File: src/rtl/uart_pkg.sv
// Shared definitions for the UART auto-baud controller.
//
// Holds the rate tables, the pulse-width classification constants, the
// auto-baud FSM state enum and the rate-select type. Also provides
// classify(), which maps a measured low-pulse width in clk cycles onto a
// rate code.
//
// Optional build macro: UART_AUTOBAUD_VERIFY_EN adds the two states used
// for the second, confirming measurement.
package uart_pkg;

  // Rate select code: 0 = 600 baud ... 8 = 115200 baud.
  typedef logic [3:0] sel_t;

  localparam int NUM_RATES = 9;

  // Baud generator terminal counts for 16x oversampling at 100 MHz,
  // indexed by rate code.
  localparam int unsigned FINAL_VALUE [NUM_RATES] =
    '{10416, 5208, 2604, 1302, 651, 325, 162, 108, 54};

  // Nominal bit periods in clk cycles (16 x FINAL_VALUE).
  localparam int unsigned BIT_PERIOD [NUM_RATES] =
    '{166656, 83328, 41664, 20832, 10416, 5200, 2592, 1728, 864};

  // Boundary between code i and code i+1: midpoint of the two nominal
  // bit periods. A width >= THRESHOLD[i] selects the slower code i.
  localparam int unsigned THRESHOLD [NUM_RATES-1] =
    '{124992, 62496, 31248, 15624, 7808, 3896, 2160, 1296};

  // Shorter than half the fastest bit is a glitch; two slowest bits or
  // more cannot be a valid start bit.
  localparam int unsigned GLITCH_MIN = 432;
  localparam int unsigned PULSE_MAX  = 333312;

  typedef enum logic [2:0] {
    ST_IDLE,
    ST_WAIT_IDLE,
    ST_WAIT_FALL,
    ST_MEASURE,
    ST_DONE
`ifdef UART_AUTOBAUD_VERIFY_EN
    ,
    ST_WAIT_FALL2,
    ST_MEASURE2
`endif
  } ab_state_t;

  typedef struct packed {
    logic ok;   // width is inside the legal window
    sel_t sel;  // rate code, meaningful only when ok
  } class_t;

  // Width is zero-extended from the counter, so all comparisons are unsigned.
  function automatic class_t classify(input logic [31:0] width);
    class_t r;
    r.ok  = (width >= GLITCH_MIN) && (width < PULSE_MAX);
    r.sel = sel_t'(NUM_RATES - 1);
    // Walk from the fastest boundary to the slowest so the slowest
    // matching code is the one left in r.sel.
    for (int i = NUM_RATES - 2; i >= 0; i--) begin
      if (width >= THRESHOLD[i]) begin
        r.sel = sel_t'(i);
      end
    end
    return r;
  endfunction

endpackage

File: src/rtl/uart_rx_edge_det.sv
// Synchronizer and edge detector for the raw rx pin.
//
// Ports:
//   clk      in   system clock
//   reset_n  in   asynchronous active-low reset
//   rx       in   raw serial input, asynchronous to clk, idles high
//   rx_sync  out  rx after a 2-FF synchronizer
//   fall     out  high for one cycle after rx_sync goes 1 -> 0
//   rise     out  high for one cycle after rx_sync goes 0 -> 1
//
// Both edges see the same pipeline delay, so the distance between a fall
// and the following rise equals the low time on the pin in clk cycles.
module uart_rx_edge_det (
  input  logic clk,
  input  logic reset_n,
  input  logic rx,
  output logic rx_sync,
  output logic fall,
  output logic rise
);

  logic meta_q;
  logic sync_q;
  logic prev_q;

  // Reset to the idle level so leaving reset never looks like an edge.
  always_ff @(posedge clk or negedge reset_n) begin
    if (!reset_n) begin
      meta_q <= 1'b1;
      sync_q <= 1'b1;
      prev_q <= 1'b1;
    end else begin
      meta_q <= rx;
      sync_q <= meta_q;
      prev_q <= sync_q;
    end
  end

  assign rx_sync = sync_q;
  assign fall    = prev_q & ~sync_q;
  assign rise    = ~prev_q & sync_q;

endmodule

File: src/rtl/uart_autobaud_ctrl.sv
// Auto-baud controller: measures the start-bit low pulse of a 0x55 sync
// character and drives the baud generator's rate select.
//
// Parameters:
//   CNT_BITS        width of the saturating pulse-width counter
//   TIMEOUT_CYCLES  max cycles from an accepted start to a falling edge
//   DEFAULT_SEL     rate code held out of reset and kept on error
//
// Ports:
//   clk            in   system clock (100 MHz)
//   reset_n        in   asynchronous active-low reset
//   rx             in   raw serial input, idles high
//   start          in   one-cycle arm pulse, ignored while busy
//   baud_rate_sel  out  rate code to the baud generator
//   busy           out  measurement in progress
//   done           out  one-cycle pulse, new baud_rate_sel valid
//   error          out  one-cycle pulse, timeout / glitch / too long / mismatch
//   locked         out  set with done, cleared on start or error
//
// Build macro UART_AUTOBAUD_VERIFY_EN: when defined, a second low pulse
// (data bit 1 of 0x55) is measured and must classify to the same code
// before the result is applied.
module uart_autobaud_ctrl
  import uart_pkg::*;
#(
  parameter int          CNT_BITS       = 19,
  parameter int          TIMEOUT_CYCLES = 50_000_000,
  parameter logic [3:0]  DEFAULT_SEL    = 4'd4
) (
  input  logic       clk,
  input  logic       reset_n,
  input  logic       rx,
  input  logic       start,
  output logic [3:0] baud_rate_sel,
  output logic       busy,
  output logic       done,
  output logic       error,
  output logic       locked
);

  localparam int TMO_BITS = $clog2(TIMEOUT_CYCLES + 1);

  logic rx_sync;
  logic fall;
  logic rise;

  uart_rx_edge_det u_edge (
    .clk     (clk),
    .reset_n (reset_n),
    .rx      (rx),
    .rx_sync (rx_sync),
    .fall    (fall),
    .rise    (rise)
  );

  ab_state_t            state_q, state_d;
  logic [CNT_BITS-1:0]  count_q, count_d;
  logic [TMO_BITS-1:0]  tmo_q, tmo_d;
  sel_t                 sel_q, sel_d;
  logic                 busy_q, busy_d;
  logic                 done_q, done_d;
  logic                 error_q, error_d;
  logic                 locked_q, locked_d;
`ifdef UART_AUTOBAUD_VERIFY_EN
  sel_t                 sel1_q, sel1_d;
`endif

  logic [CNT_BITS-1:0]  count_inc;
  logic                 tmo_hit;
  class_t               cls;

  assign count_inc = (&count_q) ? count_q : count_q + 1'b1;
  // tmo_q counts edges since the accept edge minus one, so this fires on
  // the TIMEOUT_CYCLES-th edge after start was accepted.
  assign tmo_hit   = (tmo_q == TMO_BITS'(TIMEOUT_CYCLES - 1));
  assign cls       = classify(32'(count_q));

  always_comb begin
    state_d  = state_q;
    count_d  = count_q;
    tmo_d    = tmo_q;
    sel_d    = sel_q;
    busy_d   = busy_q;
    locked_d = locked_q;
    done_d   = 1'b0;
    error_d  = 1'b0;
`ifdef UART_AUTOBAUD_VERIFY_EN
    sel1_d   = sel1_q;
`endif

    case (state_q)
      // DONE is the cycle the done pulse is visible; busy is already low
      // there, so a start is accepted just as in IDLE.
      ST_IDLE, ST_DONE: begin
        state_d = ST_IDLE;
        if (start) begin
          state_d  = ST_WAIT_IDLE;
          busy_d   = 1'b1;
          locked_d = 1'b0;
          tmo_d    = '0;
        end
      end

      // Do not measure a low that was already in progress at arm time.
      ST_WAIT_IDLE: begin
        if (tmo_hit) begin
          state_d = ST_IDLE;
          error_d = 1'b1;
          busy_d  = 1'b0;
        end else begin
          tmo_d = tmo_q + 1'b1;
          if (rx_sync) begin
            state_d = ST_WAIT_FALL;
          end
        end
      end

      // The fall is checked first so an edge on the expiry cycle wins.
      ST_WAIT_FALL: begin
        if (fall) begin
          state_d = ST_MEASURE;
          count_d = CNT_BITS'(1);
        end else if (tmo_hit) begin
          state_d = ST_IDLE;
          error_d = 1'b1;
          busy_d  = 1'b0;
        end else begin
          tmo_d = tmo_q + 1'b1;
        end
      end

      ST_MEASURE: begin
        if (rise) begin
          if (!cls.ok) begin
            state_d = ST_IDLE;
            error_d = 1'b1;
            busy_d  = 1'b0;
          end else begin
`ifdef UART_AUTOBAUD_VERIFY_EN
            sel1_d  = cls.sel;
            state_d = ST_WAIT_FALL2;
            tmo_d   = '0;
`else
            state_d  = ST_DONE;
            sel_d    = cls.sel;
            done_d   = 1'b1;
            locked_d = 1'b1;
            busy_d   = 1'b0;
`endif
          end
        end else begin
          count_d = count_inc;
        end
      end

`ifdef UART_AUTOBAUD_VERIFY_EN
      ST_WAIT_FALL2: begin
        if (fall) begin
          state_d = ST_MEASURE2;
          count_d = CNT_BITS'(1);
        end else if (tmo_hit) begin
          state_d = ST_IDLE;
          error_d = 1'b1;
          busy_d  = 1'b0;
        end else begin
          tmo_d = tmo_q + 1'b1;
        end
      end

      ST_MEASURE2: begin
        if (rise) begin
          if (!cls.ok || (cls.sel != sel1_q)) begin
            state_d = ST_IDLE;
            error_d = 1'b1;
            busy_d  = 1'b0;
          end else begin
            state_d  = ST_DONE;
            sel_d    = cls.sel;
            done_d   = 1'b1;
            locked_d = 1'b1;
            busy_d   = 1'b0;
          end
        end else begin
          count_d = count_inc;
        end
      end
`endif

      default: begin
        state_d = ST_IDLE;
        busy_d  = 1'b0;
      end
    endcase
  end

  always_ff @(posedge clk or negedge reset_n) begin
    if (!reset_n) begin
      state_q  <= ST_IDLE;
      count_q  <= '0;
      tmo_q    <= '0;
      sel_q    <= DEFAULT_SEL;
      busy_q   <= 1'b0;
      done_q   <= 1'b0;
      error_q  <= 1'b0;
      locked_q <= 1'b0;
`ifdef UART_AUTOBAUD_VERIFY_EN
      sel1_q   <= '0;
`endif
    end else begin
      state_q  <= state_d;
      count_q  <= count_d;
      tmo_q    <= tmo_d;
      sel_q    <= sel_d;
      busy_q   <= busy_d;
      done_q   <= done_d;
      error_q  <= error_d;
      locked_q <= locked_d;
`ifdef UART_AUTOBAUD_VERIFY_EN
      sel1_q   <= sel1_d;
`endif
    end
  end

  assign baud_rate_sel = sel_q;
  assign busy          = busy_q;
  assign done          = done_q;
  assign error         = error_q;
  assign locked        = locked_q;

endmodule
File: config.mk
export PLATFORM = ihp-sg13g2
export DESIGN_NAME = uart_autobaud_ctrl
export DESIGN_NICKNAME = d
export VERILOG_FILES = /design/src/rtl/uart_pkg.sv /design/src/rtl/uart_rx_edge_det.sv /design/src/rtl/uart_autobaud_ctrl.sv
export SDC_FILE = /design/constraint.sdc
export NUM_CORES = 1
export LEC_CHECK = 0
export ABC_CLOCK_PERIOD_IN_PS = 1500
export BUFFER_PORTS_ARGS = -buffer_cell sg13g2_buf_4
export CELL_PAD_IN_SITES_DETAIL_PLACEMENT = 1
export CELL_PAD_IN_SITES_GLOBAL_PLACEMENT = 1
export CORE_MARGIN = 18
export CORE_UTILIZATION = 45
export DETAILED_ROUTE_END_ITERATION = 7
export PLACE_DENSITY = 0.71
export SYNTH_ARGS = -nofsm -noshare
export SYNTH_HDL_FRONTEND = slang
export SYNTH_SLANG_ARGS = --single-unit
File: constraint.sdc
create_clock -name clk -period 1.5 [get_ports clk]
set_input_delay 0.075 -clock clk [delete_from_list [all_inputs] [get_ports clk]]
set_output_delay 0.075 -clock clk [all_outputs]
set_load 0.02 [all_outputs]
# [Word-level counts from Yosys, hierarchy flattened]
# Cells that the tools add are included.
# Widths: inputs -> output; s select.
[totals] reg_bits=59 out_inout_bits=8
[classes] addsub=2 n_eq_ne=14 magnitude_cmp=10 bitwise_logic=4 mux=41 reduce_logical=13
[op_table] operator="$mux 26" n=3
[op_table] operator="$pmux 26 s3" n=1
[op_table] operator="$mux 19" n=3
[op_table] operator="$ge 19x12->1 const B" n=2
[op_table] operator="$pmux 19 s2" n=1
[op_table] operator="$mux 4" n=8
[op_table] operator="$add 26x1->26 const B" n=1
[op_table] operator="$eq 26x26->1 const B" n=1
[op_table] operator="$add 19x1->19 const B" n=1
[op_table] operator="$ge 19x11->1 const B" n=1
[op_table] operator="$ge 19x13->1 const B" n=1
[op_table] operator="$ge 19x14->1 const B" n=1
[op_table] operator="$ge 19x15->1 const B" n=1
[op_table] operator="$ge 19x16->1 const B" n=1
[op_table] operator="$ge 19x17->1 const B" n=1
[op_table] operator="$ge 19x9->1 const B" n=1
[op_table] operator="$lt 19x19->1 const B" n=1
[op_table] operator="$reduce_and 19->1" n=1
[op_table] operator="$mux 3" n=6
[op_table] operator="$mux 1" n=15
[op_table] operator="$ne 2x2->1 const B" n=7
[op_table] operator="$pmux 3 s4" n=1
[op_table] operator="$reduce_and 3->1" n=4
[op_table] operator="$reduce_and 4->1" n=2
[op_table] operator="other kinds (15)" n=19

# [Longest topological paths before layout]
# Gate-level depths: netlist (run 1).
[depth] ltp_word=9 depth_mapped=9 ltp_nobuf=6

# [By module]
# From an unflattened synthesis (run 1), not the netlist that was laid out.
[hier_totals] cells_unflattened=372 hier_area_um2=5933.0
[by_module_without_submodules] module="uart_autobaud_ctrl" seq_area_each_um2=2743.4 area_per_inst_um2=5749.7 cells_per_inst=365 instances=1
[by_module_without_submodules] module="uart_rx_edge_det" seq_area_each_um2=147.0 area_per_inst_um2=183.3 cells_per_inst=7 instances=1

# [Worst setup path after synthesis (run 1)]
# OpenSTA, ideal clock, no wires.
[synth_path] kind="reg2reg" start="reg tmo_q[4]" end="reg tmo_q[19]" setup_slack_ns=0.082 setup_ns=0.129 arrival_time_ns=1.289 stages_incl_launch_ff=9 t_required_ns=1.371 path_cell_list="dfrbpq_1 > nand4_1 > or3_1 > or4_1 > buf_4 > a21oi_2 > buf_8 > o21ai_1 > o21ai_1"
[synth_via] elab_chain_cells=4 elab_cells_between_ends=5 classes_between="add/sub (1); eq/ne (1); mux (3)"
[synth_rtl] item="from (decl)" line="uart_autobaud_ctrl.sv:58" rtl="logic [TMO_BITS-1:0] tmo_q, tmo_d;"
[synth_rtl] item="from (signal assigned)" line="uart_autobaud_ctrl.sv:212" rtl="tmo_q <= tmo_d;"
[synth_rtl] item="$add 26x1->26 / $eq 26x26->1 (equally long branches)" line="uart_autobaud_ctrl.sv:111, uart_autobaud_ctrl.sv:128, uart_autobaud_ctrl.sv:75"
[synth_rtl] item="$mux 26 *" line="uart_autobaud_ctrl.sv:106, uart_autobaud_ctrl.sv:123"
[synth_rtl] item="$mux 26" line="uart_autobaud_ctrl.sv:120" rtl="if (fall) begin"
[synth_rtl] item="$pmux 26 s3 *" line="uart_autobaud_ctrl.sv:91" rtl="case (state_q)"
# Every way passes the cells marked *; elsewhere a longest branch is shown, timed or not. The select of a mux whose other input is x is not followed.
# A chain may end at the register's enable or synchronous reset.

# [Worst setup path after layout (run 1)]
[layout_path] start="reg tmo_q[5]" end="reg tmo_q[14]"
# The elaborated chain is that of the path after synthesis.

==> impl_summary.md, run 1 <==
Global route
The sum of overflow across all layers after global routing is 0. The first-pass GRT wire length is approximately 21 mm. The via count of the first global-routing pass is roughly 3300. The global router's overall resource usage is under 10%. The initial antenna violation count came to 0. The maximum number of pins on one net before global-route repair is 17.

Detailed routing
For this run, the detailed router's first-pass iteration total came to 4. The detail-routed net length per standard cell is between 20 and 30 um. In this run, the number of DRC markers left after iteration 0 of detailed routing was 142. The final routed DRC violation total is 0. The detail-routed via count per cell is ~6.5. The routed layout has 3151 vias. Wires add up to ~13 mm.

The count of nets left with antenna violations after detail routing is 0.

Status
The final reports fail on max-fanout violations. The flow ran to the end, but the final reports show violations.

Clock tree
Counting every sink on the clock net gives 59. At the later pin of the worst-skew pair, clock insertion delay measures around 330 ps. The tree is rooted in a buf_4. The largest buffer count on any clock path is 2.

Clock-pin slew was measured on the worst setup and hold paths at 30 ps. In this run the number of H-tree levels came out at 4. The TritonCTS clock tree is done. Clock tree synthesis inserted a total of 17 buffers.

Logic synthesis
The synthesized netlist occupies a cell area of between 0.006 and 0.007 sq mm. The net count after synthesis is 400. A synthesized cell averages 15.50 sq um. Sequential cells were found to cover a little under half of the synthesized design area. The commonest register cell after synthesis is dfrbpq_1. The netlist uses 32 different library cells. Synthesis produced a netlist whose cell count is between 300 and 400. Of the post-synthesis cell area, the dominant cell type holds 47.10%.

The number of warnings issued by yosys is 1. Sorting the synthesized cells by area gives the leading types as dfrbpq_1 (47%), o21ai_1 (6.5%), nor2_1 (6.2%). Of all cell types, the one taking the most synthesized area is dfrbpq_1.

The synthesized design contains 59 register bits.

Placement
The congestion estimate from routability-driven global placement came to 0.4578. The HPWL after detailed placement is ~9.4 mm. Buffers placed on the I/O ports in this run total 11.

Timing
At the pin with the least slew margin, the transition time is roughly 330 ps. The final-report max-slew violation count is 0. The maximum clock frequency is 0.7057 GHz.

The number of max-fanout violations in the final report is 1. The final number of hold-violating endpoints is 0. The worst pin sits at a relative slew slack of ~87%.

For the finished layout, the period the worst path requires is roughly 1400 ps. Setup repair after global routing could not meet its margin everywhere. The number of setup violations in the final report is 0. Dividing the final minimum period by the clock period gives between 90% and 100%.

The final clock skew is between 3 and 4 ps.

Final layout
In the final layout, the multi-input gates occupy 0.003037 sq mm. Across the whole layout, storage elements account for slightly below 0.003 sq mm. The final design utilization is a little over half.

The most frequent standard cell in the layout excluding fill and tap cells is buf_1. From synthesis to final layout, the design area changed by 17.77%. In the final design database the tool counted roughly 490 nets. In the layout the commonest cells are buf_1 (60), dfrbpq_1 (55), nor2_1 (52). After filler insertion, the fill cell instance count of the layout stands at between 800 and 900.

The repair_antennas step left the layout with diodes totalling 0. In the final layout, the share of cells above drive strength 1 is between 10% and 20%.

Setup path
The critical path class is reg2reg. The sort of element at the end of the critical path is a register. Counting cells, the worst reg-to-reg path comes to 8. The slack of the worst reg-to-reg path is roughly 83 ps.

The worst register-to-register path ends at tmo_q[14]$_DFFE_PN0P_. The launch point of the worst reg-to-reg path is tmo_q[5]$_DFFE_PN0P_. The biggest fanout along the worst timing path is 3. The signal arrival time at the worst endpoint is between 1500 and 2000 ps. The required time of the critical path is around 1700 ps.

The worst setup path is launched from a register.

Floorplan
The full die area is between 0.02 and 0.025 sq mm. The die boundary height is 152.8 um. 12 I/O pins were placed. For this configuration, the core starts out at a cell density of 46.58%. The floorplan core area is between 0.01 and 0.015 sq mm.

For this floorplan the total number of well-tap instances is 0. The floorplan has 30 rows. The die width is ~150 um.

Pwr
The static power due to leakage is between 300 and 400 nW. In this run the power density over the cells is between 600 and 700 mW/mm^2. Overall power consumption after layout is estimated at ~4.9 mW. The peak supply drop is roughly 0.012 V.

Worst hold path
The worst hold path terminates at u_edge.rx_sync$_DFF_PN1_. The worst hold path stage count is 0. The start point of the worst hold path is u_edge.meta_q$_DFF_PN1_. The worst hold path class is reg2reg.

Job
Across the run, the number of max-cap violations was 0.
==> worst max-delay path, cell delays in order, from the launching register on <==
cell      delay, ps
dfrbpq_2        190
nand4_1         140
buf_4           120
or3_1           180
buf_1           100
nor2_1          130
and3_2          200
nand2_1          70
mux2_1          150
==> registers in the layout (all words and copies together) (netlist names) <==
signal / count
state_q: 3
count_q: 19
error: 1
tmo_q: 26
baud_rate_sel: 4
done: 1
u_edge.rx_sync: 1
locked: 1
u_edge.meta_q: 1
u_edge.prev_q: 1
busy: 1
==> power by group <==
part | internal, mW | total [mW] | switching [mW]
clock | 0.811 | 1.28 | 0.467
sequential | 2.38 | 2.50 | 0.123
combinational | 0.424 | 1.07 | 0.650
==> synthesized netlist by cell type, drive strengths merged, types with 12 or more instances <==
| cell type | n |
|---|---|
| a21oi | 31 |
| buf | 17 |
| dfrbpq | 59 |
| inv | 17 |
| nand2 | 24 |
| nand3 | 21 |
| nand4 | 18 |
| nor2 | 52 |
| nor3 | 13 |
| o21ai | 44 |
| xor2 | 12 |
==> layer usage <==
metal	wire length [um]	vias up	track usage, %	part of all wire (%)
Metal3	5704	36	12.27	45
Metal1	-	1623	-	-
Metal4	234	0	0.07819	1.8
Metal2	6716	1492	18.92	53
Metal5	0	-	0	0
==> layout make-up <==
type	count	area share, %
clock inverters	5	0.3766
flip-flops and latches	59	40.10
inverters	17	1.280
multi-input cells	303	42.03
repair buffers	85	10.80
clock buffers	17	5.423
==> how the worst max path moves through the flow <==
| stage | cells after the start | start | slack (ps) | endpoint |
|---|---|---|---|---|
| 2_1_floorplan | 8 | tmo_q[4]$_DFFE_PN0P_ | 80 | tmo_q[19]$_DFFE_PN0P_ |
| 3_3_place_gp | 7 | tmo_q[4]$_DFFE_PN0P_ | 50 | tmo_q[2]$_DFFE_PN0P_ |
| 3_5_place_dp | 7 | tmo_q[4]$_DFFE_PN0P_ | -30 | tmo_q[23]$_DFFE_PN0P_ |
| 4_1_cts | 8 | state_q[1]$_DFFE_PN0P_ | 10 | tmo_q[23]$_DFFE_PN0P_ |
| 5_1_grt | 8 | count_q[11]$_DFFE_PN0P_ | -40 | count_q[1]$_DFFE_PN0P_ |
| 6_report | 8 | tmo_q[5]$_DFFE_PN0P_ | 80 | tmo_q[14]$_DFFE_PN0P_ |
==> stage by stage <==
| stage | TNS [ps] | hold WS, ps | instance area (sq um) | std cells | worst slack, ps |
|---|---|---|---|---|---|
| 6_report | 0 | 197.1 | 7227 | 486 | 83.05 |
| 5_1_grt | -186.6 | 205.3 | 7227 | 486 | -39.02 |
| 4_1_cts | 0 | 201.2 | 7049 | 474 | 13.71 |
| 3_5_place_dp | -99.99 | 188.3 | 6566 | 448 | -26.36 |
| 3_3_place_gp | 0 | 197.2 | 6566 | 448 | 48.51 |
| 2_1_floorplan | 0 | 125.8 | 6136 | 396 | 82.20 |
==> kinds of logic (layout without fill, tap and decap cells) <==
| logic type | Yosys count | after routing | synth area share (%) |
|---|---|---|---|
| DFF | 59 | 59 | 47.10 |
| AOI/OAI and AO/OA | 84 | 84 | 13.04 |
| buffers and inverters | 34 | 124 | 4.169 |
| and+or+nand+nor | 196 | 196 | 29.78 |
| muxes | 8 | 8 | 2.366 |
| xor gates and xnor gates | 15 | 15 | 3.548 |
==> what timing repair did <==
item                                    4_1_cts  5_1_grt
endpoints found under the setup margin       18       41
pin swaps                                     1       19
resized for setup                             0       22
hold endpoints to repair                      7        0
setup buffers                                 1       12
hold buffers                                  3        0
Power figures use the tool's default switching activity.
==> inputs of run 2 (changes only) <==
==> constraint.sdc (replaced) <==
create_clock -name clk -period 1.5 [get_ports clk]
set_input_delay 0.3 -clock clk [delete_from_list [all_inputs] [get_ports clk]]
set_output_delay 0.3 -clock clk [all_outputs]
set_load 0.02 [all_outputs]
==> run 2 against run 1 <==
Net effect:
- the flow still finishes with violations (max-fanout violations)
- total power shrank 2.0%
- combinational power shrank 9%
- final area shrank 1.7%
- die area is the same
- hold slack lost 110 ps
- global-route usage shrank 0.18 points
- register-to-register slack is essentially flat
- cell count shrank 1.4%
- clock skew grew 3.7 ps
- first-iteration DRC count grew 23%
- count of clock-buffer cells in the layout is the same
==> impl_summary.md, run 2 (synthesized netlist as in run 1, its figures left out) <==
Final layout
In the layout the commonest cells are buf_1 (58), dfrbpq_1 (55), nor2_1 (52). The flip-flop count of the largest register after layout is 26. The fraction of layout instances using a drive strength above 1 is between 10% and 20%. After the flow finishes, the layout carries non-filler instances totaling approximately 480. After routing the design area is between 0.007 and 0.008 sq mm. The signed area change from the synthesized netlist to the final layout is 15.76%. tmo_q holds more flip-flops than any other register.

After the last flow step, the layout net total stands at between 400 and 500. The antenna diode count is 0. The most frequent standard cell in the layout excluding fill and tap cells is buf_1.

Setup path
The worst setup path is of the reg2reg kind. Along the worst path, the maximum fanout reaches 6. The signal arrival time at the worst endpoint is 1620 ps. The sort of element at the end of the critical path is a register.

For the worst setup path, the data required time is ~1700 ps. The critical path startpoint category is a register.

Timing
Hold timing on the final database bottoms out at a slack of between 80 and 90 ps. The slack of the critical path is just under 90 ps. The number of max-fanout violations in the final report is 1. The final critical-path required period is between 1000 and 1500 ps. At the pin with the least slew margin, the transition time is about 330 ps. The final-report max-slew violation count is 0. The final number of hold-violating endpoints is 0. In this run the tightest slew margin relative to its limit is between 80% and 90%.

Based on the critical path, the design can be clocked at up to roughly 0.71 GHz. Clock skew on the completed layout was measured at ~7.4 ps. The worst path uses 94.15% of the clock period. Setup violations remaining at the end of the flow were counted as 0.

Clock tree
TritonCTS built the clock tree. After clock tree synthesis, the clock-pin slew on the worst setup and hold paths is about 30 ps. The H-tree was split into 4 levels. The cell sitting at the root of the clock tree is a buf_4. The later pin in the worst-skew pair is clocked with a latency of between 300 and 400 ps. No sink is reached through more buffers than the 2 on the longest clock path. The clock net in this run drives a total of just under 60 sinks. For this design, the CTS-stage hold fixing added 0 buffers. Clock tree synthesis inserted a total of 17 buffers.

Placement
The cell count after placement is 448. OpenSTA, run right after detailed placement, puts the worst setup slack at -38.03 ps. The cell area reported after detailed placement is 0.006572 sq mm.

The number of buffers added on ports is 11. The final weighted congestion in routability-driven placement is between 0.4 and 0.5. The HPWL after detailed placement is between 9 and 10 mm.

Floorplan
The full die area is ~0.023 sq mm. The floorplan core area is 0.01317 sq mm. The initial cell density of the core is a little under half. Tap insertion was completed with 0 tapcells. Measured along the x axis, the die boundary spans approximately 150 um. The die boundary height is roughly 150 um. During I/O placement, the number of pins put on the boundary was 12. The site row count is 30.

Status
The final reports fail on max-fanout violations. The run finished, with violations left.

Detailed routing
After detailed routing, the number of vias per cell comes to 6.491. The initial DRC count is 175. The total vias in the final route is between 3000 and 4000. The detail-routed net length per standard cell is roughly 26 um. The first TritonRoute pass finished after 4 iterations. After detailed routing, the number of remaining DRC violations is 0.

Wires add up to roughly 12 mm. The count of nets left with antenna violations once routing finished came out at 0.

Pwr
The power density over the cells is 670.1 mW/mm^2. The completed layout was analyzed and its total power is 4.760 mW. The peak supply drop is 0.007260 V. Summed over all cells, the static leakage comes to about 370 nW.

Global route
The initial antenna violation count is 0. The via count of the first global-routing pass is approximately 3300. Entering global routing, the biggest net connects 17 pins. Across every metal layer, demand over resource in global routing totals approximately 7.4%. The first-pass GRT wire length is between 20 and 25 mm.

The sum of overflow across all layers after global routing is 0.

Worst hold path
The worst hold path class is in2reg.

Job
The number of maximum-capacitance violations is 0.
run 2: path summary, 6_finish.rpt:
path	start	to	slack (ps)	cells after the start
max	u_edge.rx_sync$_DFF_PN1_	count_q[14]$_DFFE_PN0P_	90	7
min	rx	u_edge.meta_q$_DFF_PN1_	90	2
max reg2reg	u_edge.rx_sync$_DFF_PN1_	count_q[14]$_DFFE_PN0P_	90	7
min reg2reg	u_edge.meta_q$_DFF_PN1_	u_edge.rx_sync$_DFF_PN1_	200	0
max in group asynchronous	reset_n	error$_DFF_PN0_	870	3
min in group asynchronous	reset_n	tmo_q[17]$_DFFE_PN0P_	200	1
run 2: layout make-up:
type,instances,area (sq um)
timing repair buffer,78,678.6
fill,901,6069
sequential,59,2898
clock buffer,17,391.9
clock inverter,5,27.22
inverter,17,92.53
multi-input combinational,303,3016
run 2: critical path, stage by stage, from the launching register on:
cell	delay [ps]
dfrbpq_1	240
nor2b_1	180
a21oi_1	90
nor4_2	210
nand3_1	150
buf_4	120
nor3_1	120
mux2_1	200
run 2: where the power goes:
group          internal, mW  switching [mW]
combinational         0.357           0.616
sequential             2.38           0.117
clock                 0.812           0.479
run 2: timing repair:
item                                    4_1_cts  5_1_grt
gates resized for setup                       0       12
gates cloned                                  0        0
setup buffers                                 2        7
pin swaps                                     1       10
endpoints found under the setup margin       10       35
run 2: routing by layer:
layer / routed length (um) / track usage, % / vias to the layer above
Metal1: - / - / 1604
Metal2: 6302 / 18.16 / 1452
Metal3: 5763 / 12.28 / 53
Metal4: 245 / 0 / 0
Metal5: 0 / 0 / -
run 2: stage by stage:
stage / util (%) / setup TNS (ps)
after global placement: 49.89 / 0
after global routing: 53.93 / -78.97
final: 53.93 / 0
after detailed placement: 49.89 / -218.8
after CTS: 53.18 / 0
after floorplan: - / 0
==> inputs of run 3 (changes only) <==
- CELL_PAD_IN_SITES_DETAIL_PLACEMENT: 1 -> default
- CELL_PAD_IN_SITES_GLOBAL_PLACEMENT: 1 -> default
- PLACE_DENSITY: 0.71 -> 0.59
==> run 3 against run 2 <==
Net effect:
- the run still ends with max-fanout violations unresolved
- sequential power about the same
- fmax up 1.0%
- largest cell class unchanged
- count of clock-buffer cells in the layout unchanged
- total power down 2.1%
- combinational power down 5.8%
==> impl_summary.md, run 3 (synthesized netlist as in run 1, its figures left out) <==
Detailed routing
The detail route stage leaves a number of antenna-violating nets equal to 0. Using the TritonRoute via totals, the vias-per-cell ratio works out to between 6 and 7. For this run, design rule violations remaining after detail routing come to 0.

The first detailed-routing pass ran for 4 iterations. After the first detailed-routing iteration, the DRC count stood at roughly 130. The detail-routed net length per standard cell is 22.42 um. The routed layout has roughly 3000 vias. Summed over all layers, the routed wires come to between 10 and 15 mm.

Floorplan
The initial utilization of the core area, before any placement, comes to 46.58%. The I/O pin count is 12. The floorplan has 30 rows. The floorplan step defined a die boundary enclosing approximately 0.023 sq mm.

After floorplanning, the core was sized to cover between 0.01 and 0.015 sq mm. The floorplan step set the die height to 152.8 um. The number of tap instances is 0. The die width is around 150 um.

Pwr
The static power due to leakage is 413.8 nW. Cell internal power was estimated by the tool at between 3 and 4 mW. In this run, flip-flops and latches consume between 50% and 60% of the power. Of the total power, the share spent switching nets is around a quarter.

The peak supply drop is approximately 0.0085 V. Of the total power, combinational logic draws about a fifth. Summing internal, switching and leakage power gives 4.662 mW. The clock network fraction of total power is a little over a quarter.

The net switching power of the design is roughly 1.1 mW. In this run the power density over the cells is 665.9 mW/mm^2.

Worst hold path
The min-delay analysis places its worst path in the category in2reg. Counting instances, the worst hold path has a depth of 2.

Final layout
The most frequent standard cell in the layout excluding fill and tap cells is dfrbpq_1. The post-route netlist has under 10% of its cells at a drive strength greater than 1. After the flow finishes, the layout carries non-filler instances totaling 470. The number of antenna diodes in the final layout is 0. Summing all non-filler instances in the final layout gives an area of roughly 0.007 sq mm.

The register with the most flip-flops in the layout has 26 of them. In the layout the commonest cells are dfrbpq_1 (59), nor2_1 (52), buf_1 (48). After the last flow step, the layout net total stands at roughly 470. The top register by number of flip-flops is tmo_q.

The signed area change from the synthesized netlist to the final layout is 14.07%.

Timing
The final critical-path required period is roughly 1400 ps. Adding up every negative setup slack in the final design gives 0 ps. Setup slack on the critical path of the routed design comes to 101.7 ps. The normalized max-slew margin is approximately 87%. The slew of the pin with the lowest slew margin is ~320 ps. The maximum clock frequency is 0.7152 GHz. The final clock skew is ~3.0 ps. The final worst-path cycle share is 93.22%.

The final number of hold-violating endpoints is 0. The number of max-fanout violations in the final report was 1. The number of setup violations in the final report is 0. The final-report max-slew violation count is 0.

Status
The final reports fail on max-fanout violations. The flow ran to the end, but the final reports show violations.

Setup path
For the worst setup path, the data arrival time is 1610 ps. The startpoint identified for the worst register-to-register timing path is tmo_q[4]$_DFFE_PN0P_. STA classifies the critical path startpoint as a register. Along the worst path, the maximum fanout reaches 8. Measured in cells, the most critical reg-to-reg path has a length of 8.

The sort of element at the end of the critical path is a register. The critical path class is reg2reg. The critical path capture point is tmo_q[2]$_DFFE_PN0P_. The slack of the worst reg-to-reg path is about 100 ps. The most critical setup path has its startpoint at tmo_q[4]$_DFFE_PN0P_. The worst register-to-register path ends at tmo_q[2]$_DFFE_PN0P_. The required time of the critical path is 1710 ps.

Global route
The first global-routing pass estimated 17.65 mm of wire. The global router's overall resource usage is under 10%. The initial antenna violation count came to 0. The via count of the first global-routing pass is between 3000 and 4000. The maximum number of pins on one net before global-route repair is 17. For this run the aggregate overflow at the end of global routing stands at 0.

Clock tree
The clock insertion delay at the later pin of the skew report is between 300 and 400 ps. The clock tree synthesis step divided the H-tree into 4 levels. The TritonCTS sink count is 59. The number of buffers created by CTS is 17. The largest buffer count on any clock path is 2. The root buffer cell is buf_4. Clock-pin slew was measured on the worst setup and hold paths at approximately 30 ps.

The TritonCTS clock tree is done.

Placement
The final weighted congestion in routability-driven placement is 0.4615. Summing all placed instances gives a cell area of about 0.0065 sq mm. The setup slack after placement is around 47 ps.

The number of buffers added on ports is 11. After detailed placement, the design holds a cell count of roughly 440. After legalization and detailed placement, the total HPWL measured about 8.0 mm.

Job
The number of maximum-capacitance violations is 0.
run 3: metrics by stage:
| step | hold WS [ps] | utilization (%) |
|---|---|---|
| floorplan | 183.6 | - |
| global placement | 183.9 | 49.55 |
| detailed placement | 188.3 | 49.55 |
| CTS | 79.62 | 52.73 |
| global route | 62.48 | 53.14 |
| finish | 92.97 | 53.14 |
run 3: per-layer routing:
metal   wire length [um]  part of all wire, %  GRT usage, %
Metal5                 0                    0             0
Metal3              5212                   49         11.49
Metal2              5177                   49         14.72
Metal4               146                  1.4             0
run 3: cell type report:
type                       instances  area, sq um
inverter                          17        92.53
sequential                        59         2890
clock buffer                      17        391.9
fill                             774         6173
clock inverter                     5        27.22
multi-input combinational        303         2999
timing repair buffer              69        598.8
run 3: how the worst min path moves through the flow:
| stage | start | end |
|---|---|---|
| 2_1_floorplan | u_edge.meta_q$_DFF_PN1_ | u_edge.rx_sync$_DFF_PN1_ |
| 3_3_place_gp | u_edge.meta_q$_DFF_PN1_ | u_edge.rx_sync$_DFF_PN1_ |
| 3_5_place_dp | u_edge.meta_q$_DFF_PN1_ | u_edge.rx_sync$_DFF_PN1_ |
| 4_1_cts | rx | u_edge.meta_q$_DFF_PN1_ |
| 5_1_grt | rx | u_edge.meta_q$_DFF_PN1_ |
| 6_report | rx | u_edge.meta_q$_DFF_PN1_ |
run 3: timing repair:
item / in CTS / in global routing
setup buffers: 0 / 5
resized for setup: 0 / 4
hold buffers: 0 / 0
endpoints found under the setup margin: 0 / 37
endpoints found under the hold margin: 0 / 0
run 3: power groups by stage:
stage / sequential (mW) / combinational, mW / clock (mW)
4_1_cts: 2.48 / 0.913 / 1.30
6_report: 2.48 / 0.917 / 1.26
3_3_place_gp: 2.50 / 0.889 / 0
5_1_grt: 2.50 / 1.04 / 1.36
2_1_floorplan: 2.50 / 0.649 / 0
3_5_place_dp: 2.50 / 0.906 / 0
run 3: critical path, cell delays in order, from the launching register on:
cell and delay (ps):
dfrbpq_1 220, nand4_1 100, buf_2 110, or3_1 170, or4_2 300, and2_1 120
buf_2 130, a21oi_1 90, nor2_1 40
